[src/rtl/rx_word_pkg.sv]
// Shared UART constants and receiver state encodings for the rx_word receive path.
// Clock and baud definitions live here so every UART block derives its bit timing the same way.
package rx_word_pkg;

    localparam int CLK12_HZ = 12_000_000;
    localparam int B9600    = 9600;
    localparam int B115200  = 115200;

    // 12 MHz / 115200 truncates to 104 clocks per bit.
    localparam int UART_CLKS_PER_BIT     = CLK12_HZ / B115200;
    localparam int UART_NUM_BYTES        = 4;
    localparam int UART_WORD_TIMEOUT     = 20 * UART_CLKS_PER_BIT;

    typedef enum logic [1:0] {
        RX_IDLE  = 2'd0,
        RX_START = 2'd1,
        RX_DATA  = 2'd2,
        RX_STOP  = 2'd3
    } rx_state_e;

    // Bits needed to count 0..n-1, never less than one.
    function automatic int idx_width(input int n);
        return (n > 1) ? $clog2(n) : 1;
    endfunction

endpackage

[src/rtl/rx_word_if.sv]
// Word handshake between the UART word assembler (master) and its consumer (slave).
// word_valid rises with a new word and stays high, with word stable, until the consumer
// raises word_ack while word_valid is high; word_ack with word_valid low is ignored.
interface rx_word_if #(
    parameter int NUM_BYTES = 4
);

    logic [8*NUM_BYTES-1:0] word;
    logic                   word_valid;
    logic                   word_ack;

    modport master (
        output word,
        output word_valid,
        input  word_ack
    );

    modport slave (
        input  word,
        input  word_valid,
        output word_ack
    );

endinterface

[src/rtl/rx_word_rx_byte.sv]
// 8N1 UART byte receiver: 2-flop synchroniser, mid-bit sampling, one-cycle byte/error pulses.
// A start bit that is high again at its midpoint is treated as a glitch and ignored.
module uart_rx_byte
    import rx_word_pkg::*;
#(
    parameter int CLKS_PER_BIT = UART_CLKS_PER_BIT
) (
    input  logic       clk12,
    input  logic       rst,
    input  logic       rx,
    output logic [7:0] data,
    output logic       byte_valid,
    output logic       byte_err,
    output rx_state_e  state
);

    localparam int               CNT_W     = idx_width(CLKS_PER_BIT);
    localparam logic [CNT_W-1:0] HALF_LAST = CNT_W'(CLKS_PER_BIT / 2 - 1);
    localparam logic [CNT_W-1:0] BIT_LAST  = CNT_W'(CLKS_PER_BIT - 1);

    logic [1:0]       r_sync;
    logic             w_rx;
    rx_state_e        r_state;
    logic [CNT_W-1:0] r_clk_cnt;
    logic [2:0]       r_bit_cnt;
    logic [7:0]       r_shift;
    logic [7:0]       r_data;
    logic             r_valid;
    logic             r_err;

    assign w_rx = r_sync[1];

    always_ff @(posedge clk12) begin
        if (rst) begin
            r_sync    <= 2'b11;
            r_state   <= RX_IDLE;
            r_clk_cnt <= '0;
            r_bit_cnt <= '0;
            r_shift   <= '0;
            r_data    <= '0;
            r_valid   <= 1'b0;
            r_err     <= 1'b0;
        end else begin
            r_sync  <= {r_sync[0], rx};
            r_valid <= 1'b0;
            r_err   <= 1'b0;
            case (r_state)
                RX_IDLE: begin
                    if (!w_rx) begin
                        r_state   <= RX_START;
                        r_clk_cnt <= '0;
                        r_bit_cnt <= '0;
                    end
                end
                RX_START: begin
                    if (r_clk_cnt == HALF_LAST) begin
                        r_clk_cnt <= '0;
                        r_state   <= w_rx ? RX_IDLE : RX_DATA;
                    end else begin
                        r_clk_cnt <= r_clk_cnt + 1'b1;
                    end
                end
                RX_DATA: begin
                    // Counting restarts at the start-bit midpoint, so each sample lands mid-bit.
                    if (r_clk_cnt == BIT_LAST) begin
                        r_clk_cnt <= '0;
                        r_shift   <= {w_rx, r_shift[7:1]};
                        if (r_bit_cnt == 3'd7) begin
                            r_state <= RX_STOP;
                        end else begin
                            r_bit_cnt <= r_bit_cnt + 1'b1;
                        end
                    end else begin
                        r_clk_cnt <= r_clk_cnt + 1'b1;
                    end
                end
                RX_STOP: begin
                    if (r_clk_cnt == BIT_LAST) begin
                        r_clk_cnt <= '0;
                        r_state   <= RX_IDLE;
                        if (w_rx) begin
                            r_data  <= r_shift;
                            r_valid <= 1'b1;
                        end else begin
                            r_err <= 1'b1;
                        end
                    end else begin
                        r_clk_cnt <= r_clk_cnt + 1'b1;
                    end
                end
                default: r_state <= RX_IDLE;
            endcase
        end
    end

    assign data       = r_data;
    assign byte_valid = r_valid;
    assign byte_err   = r_err;
    assign state      = r_state;

endmodule

[src/rtl/rx_word.sv]
// UART word receiver: assembles NUM_BYTES received bytes (first byte in word[7:0]) into a word
// offered over a valid/ack handshake; partial words are dropped on framing error or idle timeout.
module rx_word
    import rx_word_pkg::*;
#(
    parameter int CLKS_PER_BIT = UART_CLKS_PER_BIT,
    parameter int NUM_BYTES    = UART_NUM_BYTES,
    parameter int TIMEOUT_CLKS = UART_WORD_TIMEOUT
) (
    input  logic        clk12,
    input  logic        rst,
    input  logic        rx,
    rx_word_if.master   wif,
    output logic        frame_err,
    output logic        overrun,
    output logic        led,
    output rx_state_e   rx_state
);

    localparam int                W       = 8 * NUM_BYTES;
    localparam int                BIDX_W  = idx_width(NUM_BYTES);
    localparam int                TO_W    = idx_width(TIMEOUT_CLKS);
    localparam logic [BIDX_W-1:0] LAST_IX = BIDX_W'(NUM_BYTES - 1);
    localparam logic [TO_W-1:0]   TO_LAST = TO_W'(TIMEOUT_CLKS - 1);

    logic [7:0]        w_byte;
    logic              w_byte_valid;
    logic              w_byte_err;
    logic [W-1:0]      w_merged;
    logic              w_word_done;

    logic [BIDX_W-1:0] r_byte_index;
    logic [TO_W-1:0]   r_timeout;
    logic [W-1:0]      r_word_buf;
    logic              r_frame_err;
    logic [W-1:0]      r_word;
    logic              r_word_valid;
    logic              r_overrun;
    logic              r_led;

    uart_rx_byte #(
        .CLKS_PER_BIT (CLKS_PER_BIT)
    ) u_rx_byte (
        .clk12      (clk12),
        .rst        (rst),
        .rx         (rx),
        .data       (w_byte),
        .byte_valid (w_byte_valid),
        .byte_err   (w_byte_err),
        .state      (rx_state)
    );

    // The final byte is merged combinationally so the word can be presented one cycle later.
    always_comb begin
        w_merged = r_word_buf;
        w_merged[{r_byte_index, 3'b000} +: 8] = w_byte;
    end

    assign w_word_done = w_byte_valid && (r_byte_index == LAST_IX);

    always_ff @(posedge clk12) begin
        if (rst) begin
            r_byte_index <= '0;
            r_timeout    <= '0;
            r_word_buf   <= '0;
            r_frame_err  <= 1'b0;
        end else begin
            r_frame_err <= 1'b0;
            if (w_byte_valid) begin
                r_word_buf   <= w_merged;
                r_timeout    <= '0;
                r_byte_index <= (r_byte_index == LAST_IX) ? '0 : r_byte_index + 1'b1;
            end else if (w_byte_err) begin
                r_frame_err  <= 1'b1;
                r_byte_index <= '0;
                r_timeout    <= '0;
            end else if (r_byte_index != '0) begin
                if (r_timeout == TO_LAST) begin
                    r_byte_index <= '0;
                    r_timeout    <= '0;
                end else begin
                    r_timeout <= r_timeout + 1'b1;
                end
            end
        end
    end

    // An ack in the completion cycle frees the slot, so the new word may replace the old one.
    always_ff @(posedge clk12) begin
        if (rst) begin
            r_word       <= '0;
            r_word_valid <= 1'b0;
            r_overrun    <= 1'b0;
            r_led        <= 1'b0;
        end else if (w_word_done) begin
            if (!r_word_valid || wif.word_ack) begin
                r_word       <= w_merged;
                r_word_valid <= 1'b1;
                r_led        <= ~r_led;
            end else begin
                r_overrun <= 1'b1;
            end
        end else if (r_word_valid && wif.word_ack) begin
            r_word_valid <= 1'b0;
        end
    end

    assign wif.word       = r_word;
    assign wif.word_valid = r_word_valid;
    assign frame_err      = r_frame_err;
    assign overrun        = r_overrun;
    assign led            = r_led;

endmodule

[src/flat_wrapper.sv]
// flat-port wrapper written by rule: the top's interface ports become plain ports
module rx_word_flat import rx_word_pkg::*;
#(
    parameter int CLKS_PER_BIT = UART_CLKS_PER_BIT,
    parameter int NUM_BYTES    = UART_NUM_BYTES,
    parameter int TIMEOUT_CLKS = UART_WORD_TIMEOUT
)
  (clk12, rst, rx, frame_err, overrun, led, rx_state, wif_word, wif_word_valid, wif_word_ack);
  rx_word_if #(.NUM_BYTES(NUM_BYTES)) wif_i ();
  input  logic clk12;
  input  logic rst;
  input  logic rx;
  output logic frame_err;
  output logic overrun;
  output logic led;
  output rx_state_e rx_state;
  output wire logic [$bits(wif_i.word)-1:0] wif_word;
  output wire logic [$bits(wif_i.word_valid)-1:0] wif_word_valid;
  input wire logic [$bits(wif_i.word_ack)-1:0] wif_word_ack;
  assign wif_word = wif_i.word;
  assign wif_word_valid = wif_i.word_valid;
  assign wif_i.word_ack = wif_word_ack;
  rx_word #(.CLKS_PER_BIT(CLKS_PER_BIT), .NUM_BYTES(NUM_BYTES), .TIMEOUT_CLKS(TIMEOUT_CLKS)) u_core (.clk12(clk12), .rst(rst), .rx(rx), .wif(wif_i), .frame_err(frame_err), .overrun(overrun), .led(led), .rx_state(rx_state));
endmodule
[config.mk]
export PLATFORM = ihp-sg13g2
export DESIGN_NAME = rx_word_flat
export DESIGN_NICKNAME = d
export VERILOG_FILES = /design/src/rtl/rx_word_pkg.sv /design/src/rtl/rx_word_if.sv /design/src/rtl/rx_word_rx_byte.sv /design/src/rtl/rx_word.sv /design/src/flat_wrapper.sv
export SDC_FILE = /design/constraint.sdc
export NUM_CORES = 1
export LEC_CHECK = 0
export BUFFER_PORTS_ARGS = -buffer_cell sg13g2_buf_2
export CAP_MARGIN = 10
export CELL_PAD_IN_SITES_DETAIL_PLACEMENT = 2
export CELL_PAD_IN_SITES_GLOBAL_PLACEMENT = 2
export CORE_AREA = 18 18 166 169
export CTS_BUF_LIST = sg13g2_buf_4 sg13g2_buf_8 sg13g2_buf_16
export CTS_CLUSTER_DIAMETER = 40
export DETAILED_ROUTE_END_ITERATION = 7
export DIE_AREA = 0 0 184 187
export PLACE_DENSITY_LB_ADDON = 0.1
export SLEW_MARGIN = 20
export SYNTH_ARGS = -nofsm -noshare
export SYNTH_HDL_FRONTEND = slang
export SYNTH_SLANG_ARGS = --single-unit
[constraint.sdc]
create_clock -name clk12 -period 3.25 [get_ports clk12]
set_input_delay 0.975 -clock clk12 [delete_from_list [all_inputs] [get_ports clk12]]
set_output_delay 0.975 -clock clk12 [all_outputs]
set_load 0.03 [all_outputs]
Word level (Yosys, flattened, before mapping)
Index checks and enable logic that the tools add are counted.
{"block": "classes", "addsub": 5, "eq_ne": 15, "shift": 2, "mux": 28, "bitwise": 4, "reduce_logical": 22}
{"cell": "bitwise mux 32 bit", "count": 1}
{"cell": "variable shift 8 x 7 -> 32 bit (first input constant)", "count": 1}
{"cell": "variable part select 8 x 7 -> 32 bit", "count": 1}
{"cell": "2-to-1 mux 2 bit", "count": 11}
{"cell": "2-to-1 mux 7 bit", "count": 3}
{"cell": "case mux 7 bit (3 select lines)", "count": 1}
{"cell": "inequality test 2 bit (second input constant)", "count": 7}
{"cell": "adder 12 x 1 -> 12 bit (second input constant)", "count": 1}
{"cell": "equality test 12 bit (second input constant)", "count": 1}
{"cell": "2-to-1 mux 12 bit", "count": 1}
{"cell": "AND reduction 2 bit", "count": 5}
{"cell": "2-to-1 mux 3 bit", "count": 3}
{"cell": "case mux 2 bit (4 select lines)", "count": 1}
{"cell": "adder 7 x 1 -> 7 bit (second input constant)", "count": 1}
{"cell": "equality test 7 x 6 -> 1 bit (second input constant)", "count": 1}
{"cell": "equality test 7 bit (second input constant)", "count": 1}
{"cell": "negation 5 -> 7 bit", "count": 1}
{"cell": "equality test 2 bit (second input constant)", "count": 3}
{"cell": "2-to-1 mux 1 bit", "count": 6}
{"cell": "case mux 3 bit (2 select lines)", "count": 1}
{"cell": "nonzero test 2 bit", "count": 3}
{"cell": "nonzero test 3 bit", "count": 2}
{"cell": "OR reduction 3 bit", "count": 2}
{"cell": "AND reduction 5 bit", "count": 1}
{"cell": "12 further kinds", "count": 17}
{"block": "totals", "ff_bits": 114, "in_bits": 4, "elab_cells": 92}

Depth between registers and ports, before layout
Gate-level depths: netlist of the first run.
{"block": "logic_depth", "ltp_word": 5, "mapped_depth": 8, "mapped_depth_nobuf": 4}

Cells and area by module
Synthesis of the first run repeated with hierarchy kept, for this count alone.
{"block": "hier_totals", "hier_cells": 527, "area_unflattened_um2": 9140.9}
{"module": "rx_word", "n_inst": 1, "cells_each": 359, "area_each_um2": 6241.5, "seq_area_each_um2": 3625.2}
{"module": "uart_rx_byte", "n_inst": 1, "cells_each": 168, "area_each_um2": 2899.4, "seq_area_each_um2": 1567.6}

Worst setup path before layout of the first run
OpenSTA, ideal clock, no wires.
{"block": "synth_timing", "kind": "input to register", "from": "in wif_word_ack", "to": "reg u_core.r_word[16] (netlist: u_core.wif.word[16])", "setup_time_ns": 0.126, "arrival_time_ns": 1.577, "t_required_ns": 3.124, "setup_slack_ns": 1.547, "path_stages": 5, "path_buffers": 2, "cell_sequence": "nand2b_1 buf_1 buf_1 nand4_1 a21oi_1"}
{"block": "synth_via", "elab_chain_cells": 2}
{"element": "start, declared", "line_no": "flat_wrapper.sv:19", "source": "input wire logic [$bits(wif_i.word_ack)-1:0] wif_word_ack;"}
{"element": "logical OR 1 bit", "line_no": "rx_word.sv:96", "source": "if (!r_word_valid || wif.word_ack) begin"}
{"element": "AND reduction 2 bit (no source line)"}
{"element": "end signal, assigned", "line_no": "rx_word.sv:97", "source": "r_word <= w_merged;"}
{"element": "end, declared", "line_no": "rx_word.sv:36", "source": "logic [W-1:0] r_word;"}
No other way between the ends.
A chain may end at the register's enable or synchronous reset.

Final worst setup path of the first run
{"block": "layout_timing", "from": "in rst", "to": "reg u_core.r_word[8] (netlist: u_core.wif.word[8])"}
{"element": "start, declared", "line_no": "flat_wrapper.sv:11", "source": "input logic rst;"}
No word-level cell between the ends.

==> impl_metrics.ini, run 1 <==
[final_layout]
fin_nets = 700
layout-drive-gt1-share_pct = 9.29
synthToLayoutAreaGrowth_pct = 18.9
antenna_cells = 0

[setup_path]
crit_required_ps = 3430
crit_top_cell = buf_1
worstPathMaxFanout = 8
critical_path_class = in -> reg
cp.arrival_ps = 1980
max_stage_delay_ps = 200
end_kind = flip-flop
start_kind = input pin
cp_cell_sequence = buf_2 > buf_1 > buf_1 > buf_1 > buf_1 > buf_1 > nor3_1
slowest_stage = buf_1

[logic_synthesis]
synth_cells = 541
yosys_warnings = 1
syn-cell-area_um2 = 9190
synth-seq-cells = 106
ys.flop_type = dfrbpq_1
ys_types = 35
ys_seq_area_share_pct = 56.5
synthTopCellsByCount = dfrbpq_1 (106), nand2_1 (105), a21oi_1 (78)
avgSynthCellArea_um2 = 17.0
yosysMostFrequentCell = dfrbpq_1
netlist.area_leader.share_pct = 56.5
synthTopCellsByArea = dfrbpq_1 (57%), nand2_1 (8.3%), a21oi_1 (7.7%)
yosysTopAreaCell = dfrbpq_1

[cts]
cts_root_buffer = buf_8
cts_tree = done
cts_setup_buffers = 0
cts_sinks = 106
clock_latency_ps = 300
post_cts_resized = 0
clk_path_buf_depth = 2
clk_pin_slew_ps = 30
htreeDepth = 4
cts_buffers = 17
ctsHoldBuffers = 0

[drt]
wire_per_inst_um = 24.7
ant_nets = 0
routed_wl_um = 17300
dr.pass1.iters = 4
drc = 0
drt_iter0_markers = 154
avgViaCountPerCell = 5.54
vias = 3878

[job]
maxCapViolations = 0

[floorplanning]
rows = 39
die_w_um = 184
initial_core_util_pct = 42.3
coreArea_um2 = 21700
tap_cells = 0
die_h_um = 187
dieArea_um2 = 34400
ios = 42

[timing]
finalCriticalPeriod_ps = 1800
fin_skew_ps = 6.92
grt_setup_unrepaired = false
worstMarginPinSlew_ps = 341
setup_violations = 0
slew_violations = 0
drv_fanout = 1
max_slew_margin_pct = 86.4
post-route-period-util_pct = 55.5
hold_viol_final = 0
fmax_mhz = 554
tns_ps = 0

[global_routing]
overflow = 0
grt_max_degree = 17
antenna_found_initial = 0
first_global_vias = 4449
grt_pass1_wl_um = 28700
grtUsageTotal_pct = 7.17

[placed_design]
hpwl_um = 13000
gp_congestion = 0.448
port_buffers = 41

[run_status]
outcome = finished, violations left
violations = fanout limit

[pwr]
powerDensity_nw_per_um2 = 268
p_leak_nw = 705
irDropWorstVdd_mv = 6.42
power_mw = 2.93

[min_path]
hold_path_class = reg -> reg
layer usage:
metal | part of all wire [%] | global-route usage (%) | routed length, um | vias up
Metal5 | 0 | 0 | 0 | -
Metal4 | 0.94 | 0.0133 | 162 | 0
Metal3 | 40 | 10.4 | 6850 | 15
Metal2 | 60 | 19.4 | 10300 | 1750
Metal1 | - | - | - | 2113
critical path, delay by kind of cell:
kind          cells  cell delay [ps]
buf+inv           6              940
simple gates      1               70
flip-flops by register name (all words and copies together) (netlist names), 2 cells and up:
signal	flops
u_core.wif.word	32
u_core.r_word_buf	24
u_core.r_timeout	12
u_core.u_rx_byte.data	8
u_core.u_rx_byte.r_shift	8
u_core.u_rx_byte.r_clk_cnt	7
u_core.u_rx_byte.r_bit_cnt	3
u_core.r_byte_index	2
u_core.u_rx_byte.r_sync	2
u_core.u_rx_byte.state	2
path summary, 6_finish.rpt:
kind         cells after the start                           from  slack [ps]                        to
min reg2reg                      2      u_core.u_rx_byte.byte_err         260          u_core.frame_err
max reg2reg                      5  u_core.u_rx_byte.r_clk_cnt[2]        1860  u_core.u_rx_byte.data[3]
min                              2      u_core.u_rx_byte.byte_err         260          u_core.frame_err
max                              7                            rst        1450        u_core.wif.word[8]
power breakdown:
group	switching [mW]	internal (mW)
Sequential	0.00214	1.77
Clock	0.381	0.742
Combinational	0.0335	0.00786
Total	0.416	2.52
through the flow:
step                worst slack [ps]  instances  utilization, %  area, um^2  hold WS (ps)
CTS                             1430        700            50.3       10900           256
detailed placement              1120        677            46.7       10100           257
floorplan                       1550        646               -        9950           247
finish                          1450        700            50.3       10900           260
global route                    1340        700            50.3       10900           276
global placement                1170        677            46.7       10100           260
final cells by class:
class / instances / area [um^2]
tie cells: 106 / 769
inverters: 12 / 65.3
repair buffers: 80 / 655
fillers: 1381 / 10800
clock inverters: 6 / 32.7
multi-input cells: 373 / 3460
clock buffers: 17 / 749
flip-flops and latches: 106 / 5190
cells in the final DEF, fill, tap and decap left out, types with 3 or more instances in the layout:
| master | Yosys | layout |
|---|---|---|
| nand2_1 | 105 | 105 |
| xor2_1 | 3 | 3 |
| dfrbpq_1 | 106 | 106 |
| and2_1 | 8 | 8 |
| a21oi_1 | 78 | 78 |
| buf_2 | 11 | 41 |
| buf_16 | 0 | 16 |
| nand3_1 | 17 | 17 |
| nand2b_1 | 10 | 10 |
| and3_1 | 4 | 4 |
| a221oi_1 | 3 | 3 |
| tiehi | 1 | 106 |
| mux2_1 | 9 | 9 |
| or3_1 | 7 | 7 |
| nand4_1 | 22 | 22 |
| xnor2_1 | 8 | 8 |
| inv_1 | 12 | 18 |
| a21o_1 | 3 | 3 |
| nor2_1 | 33 | 33 |
| nor2b_1 | 11 | 11 |
| nor3_1 | 13 | 13 |
| o21ai_1 | 16 | 16 |
| or2_1 | 7 | 7 |
| buf_1 | 30 | 39 |
kinds of logic after synthesis:
group	count (synthesis)	synth area share (%)
AO/OA/AOI/OAI	101	10.3
XOR/XNOR	11	1.74
buffers and inverters	61	5.73
flip-flops	106	56.5
multiplexers	9	1.78
other	1	0.0790
AND/OR/NAND/NOR	252	23.9
Note: power is estimated with default switching activity, not from simulation.
==> run 2, diff against run 1 <==
--- a/config.mk
+++ b/config.mk
@@ -5,15 +5,16 @@
 export SDC_FILE = /design/constraint.sdc
 export NUM_CORES = 1
 export LEC_CHECK = 0
+export ABC_AREA = 1
 export BUFFER_PORTS_ARGS = -buffer_cell sg13g2_buf_2
 export CAP_MARGIN = 10
 export CELL_PAD_IN_SITES_DETAIL_PLACEMENT = 2
 export CELL_PAD_IN_SITES_GLOBAL_PLACEMENT = 2
-export CORE_AREA = 18 18 166 169
+export CORE_AREA = 18 18 175 178
 export CTS_BUF_LIST = sg13g2_buf_4 sg13g2_buf_8 sg13g2_buf_16
 export CTS_CLUSTER_DIAMETER = 40
 export DETAILED_ROUTE_END_ITERATION = 7
-export DIE_AREA = 0 0 184 187
+export DIE_AREA = 0 0 193 196
 export PLACE_DENSITY_LB_ADDON = 0.1
 export SLEW_MARGIN = 20
 export SYNTH_ARGS = -nofsm -noshare
==> constraint.sdc (replaced) <==
create_clock -name clk12 -period 1.7 [get_ports clk12]
set_input_delay 0.51 -clock clk12 [delete_from_list [all_inputs] [get_ports clk12]]
set_output_delay 0.51 -clock clk12 [all_outputs]
set_load 0.03 [all_outputs]
==> impl_metrics.ini, run 2 <==
[run_status]
outcome = finished, violations left
violations = fanout limit

[setup_path]
max_stage_delay_ps = 230
worstPathMaxFanout = 8
cp.arrival_ps = 1570
slowest_stage = dfrbpq_1
reg2reg_slack_ps = 370
critical_path_class = reg -> reg
start_kind = flip-flop
end_kind = flip-flop
cp_cell_sequence = nor2_2 > buf_1 > buf_1 > nand2_1 > o21ai_1 > o21ai_1 > a21oi_1
crit_required_ps = 1940

[logic_synthesis]
synthTopCellsByArea = dfrbpq_1 (58%), o21ai_1 (11%), a21oi_1 (6.7%)
synth-seq-cells = 114
yosysTopAreaCell = dfrbpq_1
ys_types = 26
avgSynthCellArea_um2 = 15.8
synth_cells = 613
yosysMostFrequentCell = o21ai_1
syn-cell-area_um2 = 9690
ys.flop_type = dfrbpq_1
netlist.area_leader.share_pct = 57.6
synthTopCellsByCount = o21ai_1 (120), dfrbpq_1 (114), inv_1 (102)
yosys_warnings = 1
ys_seq_area_share_pct = 57.6

[placed_design]
place_area_um2 = 10900
post-place-cells = 781
port_buffers = 41
gp_congestion = 0.459
hpwl_um = 14500
place_ws_ps = 292

[global_routing]
grtUsageTotal_pct = 7.36
grt_pass1_wl_um = 32400
first_global_vias = 4959
antenna_found_initial = 0
grt_max_degree = 17
overflow = 0

[pwr]
p_leak_nw = 817
irDropWorstVdd_mv = 12.2
powerDensity_nw_per_um2 = 617
power_mw = 7.72

[final_layout]
multiInputGateArea_um2 = 3180
final_cell_mix = o21ai_1 (120), inv_1 (116), dfrbpq_1 (114), tiehi (114), nand2_1 (76)
nFillCells = 1611
stdcell_count = 844
final_common_cell = o21ai_1
layout-drive-gt1-share_pct = 13.4
ff_latch_area_um2 = 5580
fin_nets = 836
antenna_cells = 0
synthToLayoutAreaGrowth_pct = 29.2
final_util_pct = 50.4
stdcell_area_um2 = 12500

[timing]
tns_ps = 0
drv_fanout = 1
post-route-period-util_pct = 78.5
max_slew_margin_pct = 88.9
fmax_mhz = 750
worstMarginPinSlew_ps = 279
hold_viol_final = 0
fin_skew_ps = 4.88
setup_violations = 0
finalCriticalPeriod_ps = 1330
whs_ps = 273
slew_violations = 0
final.setup.worst_slack_ps = 366
grt_setup_unrepaired = false

[drt]
ant_nets = 0
wl_metal2_um = 12000
dr.pass1.iters = 4
drc = 0
metal4_length_um = 138
routed_wl_um = 19900
drt_iter0_markers = 179
wire_per_inst_um = 23.6
avgViaCountPerCell = 5.20
vias = 4386
dr_wl_metal3_um = 7780

[floorplanning]
die_h_um = 196
tap_cells = 0
initial_core_util_pct = 39.0
coreArea_um2 = 24800
die_w_um = 193
rows = 42
ios = 42
dieArea_um2 = 37800

[cts]
htreeDepth = 5
cts_buffers = 49
clk_path_buf_depth = 3
cts_setup_buffers = 0
ctsHoldBuffers = 0
cts_tree = done
clock_latency_ps = 370
post_cts_resized = 0
cts_sinks = 114
clk_pin_slew_ps = 20
cts_root_buffer = buf_8

[job]
maxCapViolations = 0

[min_path]
hold_path_class = reg -> reg
==> run 2: changes by cell type in the layout (fill, tap and decap cells not counted), moves of 8 or more <==
cell / change
tiehi: +8
o21ai_1: +104
nand3_1: -8
nor2b_1: -8
buf_8: +36
inv_1: +98
nand2_1: -29
nand4_1: -18
mux2_1: -9
dfrbpq_1: +8
==> run 2: metal layers <==
metal   vias to the layer above  GRT usage (%)  part of all wire [%]
Metal3                       24           10.8                    39
Metal4                        0              0                  0.69
Metal2                     1943           19.5                    60
Metal1                     2419              -                     -
Metal5                        -              0                     0
==> run 2: cell type report <==
class / instances / share of cell area (%)
multi-input cells: 362 / 25.4
flip-flops and latches: 114 / 44.6
inverters: 103 / 4.49
repair buffers: 88 / 6.30
clock inverters: 14 / 0.608
tie cells: 114 / 6.61
clock buffers: 49 / 12.0
==> run 2: power by group <==
group / switching (mW) / total [mW] / internal (mW)
Combinational: 0.110 / 0.150 / 0.0404
Clock: 1.11 / 3.92 / 2.81
Sequential: 0.00944 / 3.66 / 3.65
==> run 2: cells by family after synthesis <==
kind of cell    share of synthesized area, %
other cells                           0.0749
flops                                   57.6
xor+xnor                               0.150
simple gates                            14.6
buf+inv                                 9.47
compound gates                          18.1
==> run 2: path summary, 6_finish.rpt <==
path,to,cells after the start,startpoint
setup reg to reg,u_core.wif.word[3],7,u_core.r_byte_index[0]
setup / recovery,u_core.wif.word[3],7,u_core.r_byte_index[0]
hold reg to reg,u_core.u_rx_byte.r_sync[1],1,u_core.u_rx_byte.r_sync[0]
hold / removal,u_core.u_rx_byte.r_sync[1],1,u_core.u_rx_byte.r_sync[0]
==> run 2: critical path, delay by kind of cell, from the launching register on <==
family | cells | cell delay [ps]
buf+inv | 2 | 450
simple gates | 2 | 280
flops | 1 | 230
compound gates | 3 | 250
==> run 3, diff against run 2 <==
==> constraint.sdc (replaced) <==
create_clock -name clk12 -period 1.3 [get_ports clk12]
set_input_delay 0.39 -clock clk12 [delete_from_list [all_inputs] [get_ports clk12]]
set_output_delay 0.39 -clock clk12 [all_outputs]
set_load 0.03 [all_outputs]
==> impl_metrics.ini, run 3 (synthesis results as in run 2) <==
[run_status]
outcome = finished, violations left
violations = fanout limit

[floorplanning]
coreArea_um2 = 24800
die_w_um = 193
ios = 42
dieArea_um2 = 37800
tap_cells = 0
rows = 42
initial_core_util_pct = 39.0
die_h_um = 196

[setup_path]
end_kind = flip-flop
worstPathMaxFanout = 6
crit_required_ps = 1550
cp.arrival_ps = 1460
start_kind = flip-flop
critical_path_class = reg -> reg

[placed_design]
port_buffers = 41
place_ws_ps = 64.0
hpwl_um = 14900
place_area_um2 = 11100
gp_congestion = 0.460

[drt]
metal4_length_um = 61
ant_nets = 0
dr.pass1.iters = 4
vias = 4463
wire_per_inst_um = 23.9
avgViaCountPerCell = 5.20
wl_metal2_um = 12600
drt_iter0_markers = 148
drc = 0
dr_wl_metal3_um = 7860
routed_wl_um = 20500

[cts]
ctsHoldBuffers = 0
clock_latency_ps = 370
clk_path_buf_depth = 3
htreeDepth = 5
clk_pin_slew_ps = 20
cts_sinks = 114
cts_buffers = 49
cts_tree = done
cts_root_buffer = buf_8

[timing]
max_slew_margin_pct = 88.6
fin_skew_ps = 6.37
grt_setup_unrepaired = true
finalCriticalPeriod_ps = 1210
fmax_mhz = 828
final.setup.worst_slack_ps = 91.7
worstMarginPinSlew_ps = 285
slew_violations = 0
drv_fanout = 1
post-route-period-util_pct = 92.9
hold_viol_final = 0
setup_violations = 0

[final_layout]
final_common_cell = o21ai_1
layout-drive-gt1-share_pct = 15.0
stdcell_area_um2 = 12700
fin_nets = 850
antenna_cells = 0
synthToLayoutAreaGrowth_pct = 31.2
final_cell_mix = o21ai_1 (120), inv_1 (116), dfrbpq_1 (114), tiehi (114), nand2_1 (76)

[pwr]
irDropWorstVdd_mv = 13.5
powerDensity_nw_per_um2 = 796
p_leak_nw = 812

[global_routing]
first_global_vias = 4954
overflow = 0
grtUsageTotal_pct = 7.60
antenna_found_initial = 0
grt_max_degree = 17
grt_pass1_wl_um = 33100

[job]
maxCapViolations = 0

[min_path]
hold_path_class = in -> reg
run 3: changes by cell type in the layout (fill, tap and decap cells not counted):
cell | before | now
buf_2 | 47 | 54
nand2b_2 | 0 | 1
nor2b_1 | 3 | 2
nor2b_2 | 0 | 1
buf_4 | 0 | 5
buf_8 | 37 | 39
nand2b_1 | 8 | 7
run 3: critical path, cell delays in order (launching register included):
cell	delay [ps]
dfrbpq_1	250
nor2_2	140
nor3_2	130
nand2_1	130
nor3_2	140
buf_2	120
xnor2_1	90
and2_1	100
run 3: final cells by class:
class	count	area [um^2]
tie cells	114	827
repair buffers	102	973
flip-flops and latches	114	5580
clock inverters	14	76.2
multi-input cells	362	3190
fillers	1606	12100
inverters	103	562
clock buffers	49	1500
run 3: where the power goes:
group / total, mW / internal [mW] / switching (mW)
registers: 4.78 / 4.77 / 0.0114
logic: 0.202 / 0.0532 / 0.149
clock network: 5.13 / 3.67 / 1.46
total: 10.1 / 8.50 / 1.62
run 3: final timing paths:
check | to | slack [ps] | depth (start not counted) | startpoint
worst max register to register | u_core.r_timeout[5] | 90 | 7 | u_core.r_byte_index[0]
worst max-delay path | u_core.r_timeout[5] | 90 | 7 | u_core.r_byte_index[0]
worst min register to register | u_core.u_rx_byte.r_sync[1] | 270 | 1 | u_core.u_rx_byte.r_sync[0]
worst min-delay path | u_core.u_rx_byte.r_sync[0] | 190 | 2 | rx
run 3: metrics by stage:
step	instances	TNS [ps]	utilization (%)	power, mW	hold WS [ps]
floorplan	726	0	-	4.95	253
global placement	791	0	44.6	5.01	261
detailed placement	791	0	44.6	5.01	269
CTS	854	0	50.9	10.2	179
global route	858	-33.8	51.2	10.4	177
finish	858	0	51.2	10.1	189
run 3: what timing repair did:
action / CTS / global route
setup endpoints to repair: 0 / 14
gates resized for setup: 0 / 8
setup buffers: 0 / 4
run 3: layer usage:
layer   vias to the layer above  GRT usage [%]  share of wire, %
Metal3                       19           10.9                38
Metal2                     1989           20.5                61
Metal1                     2455              -                 -
Metal4                        0              0              0.30
Metal5                        -              0                 0
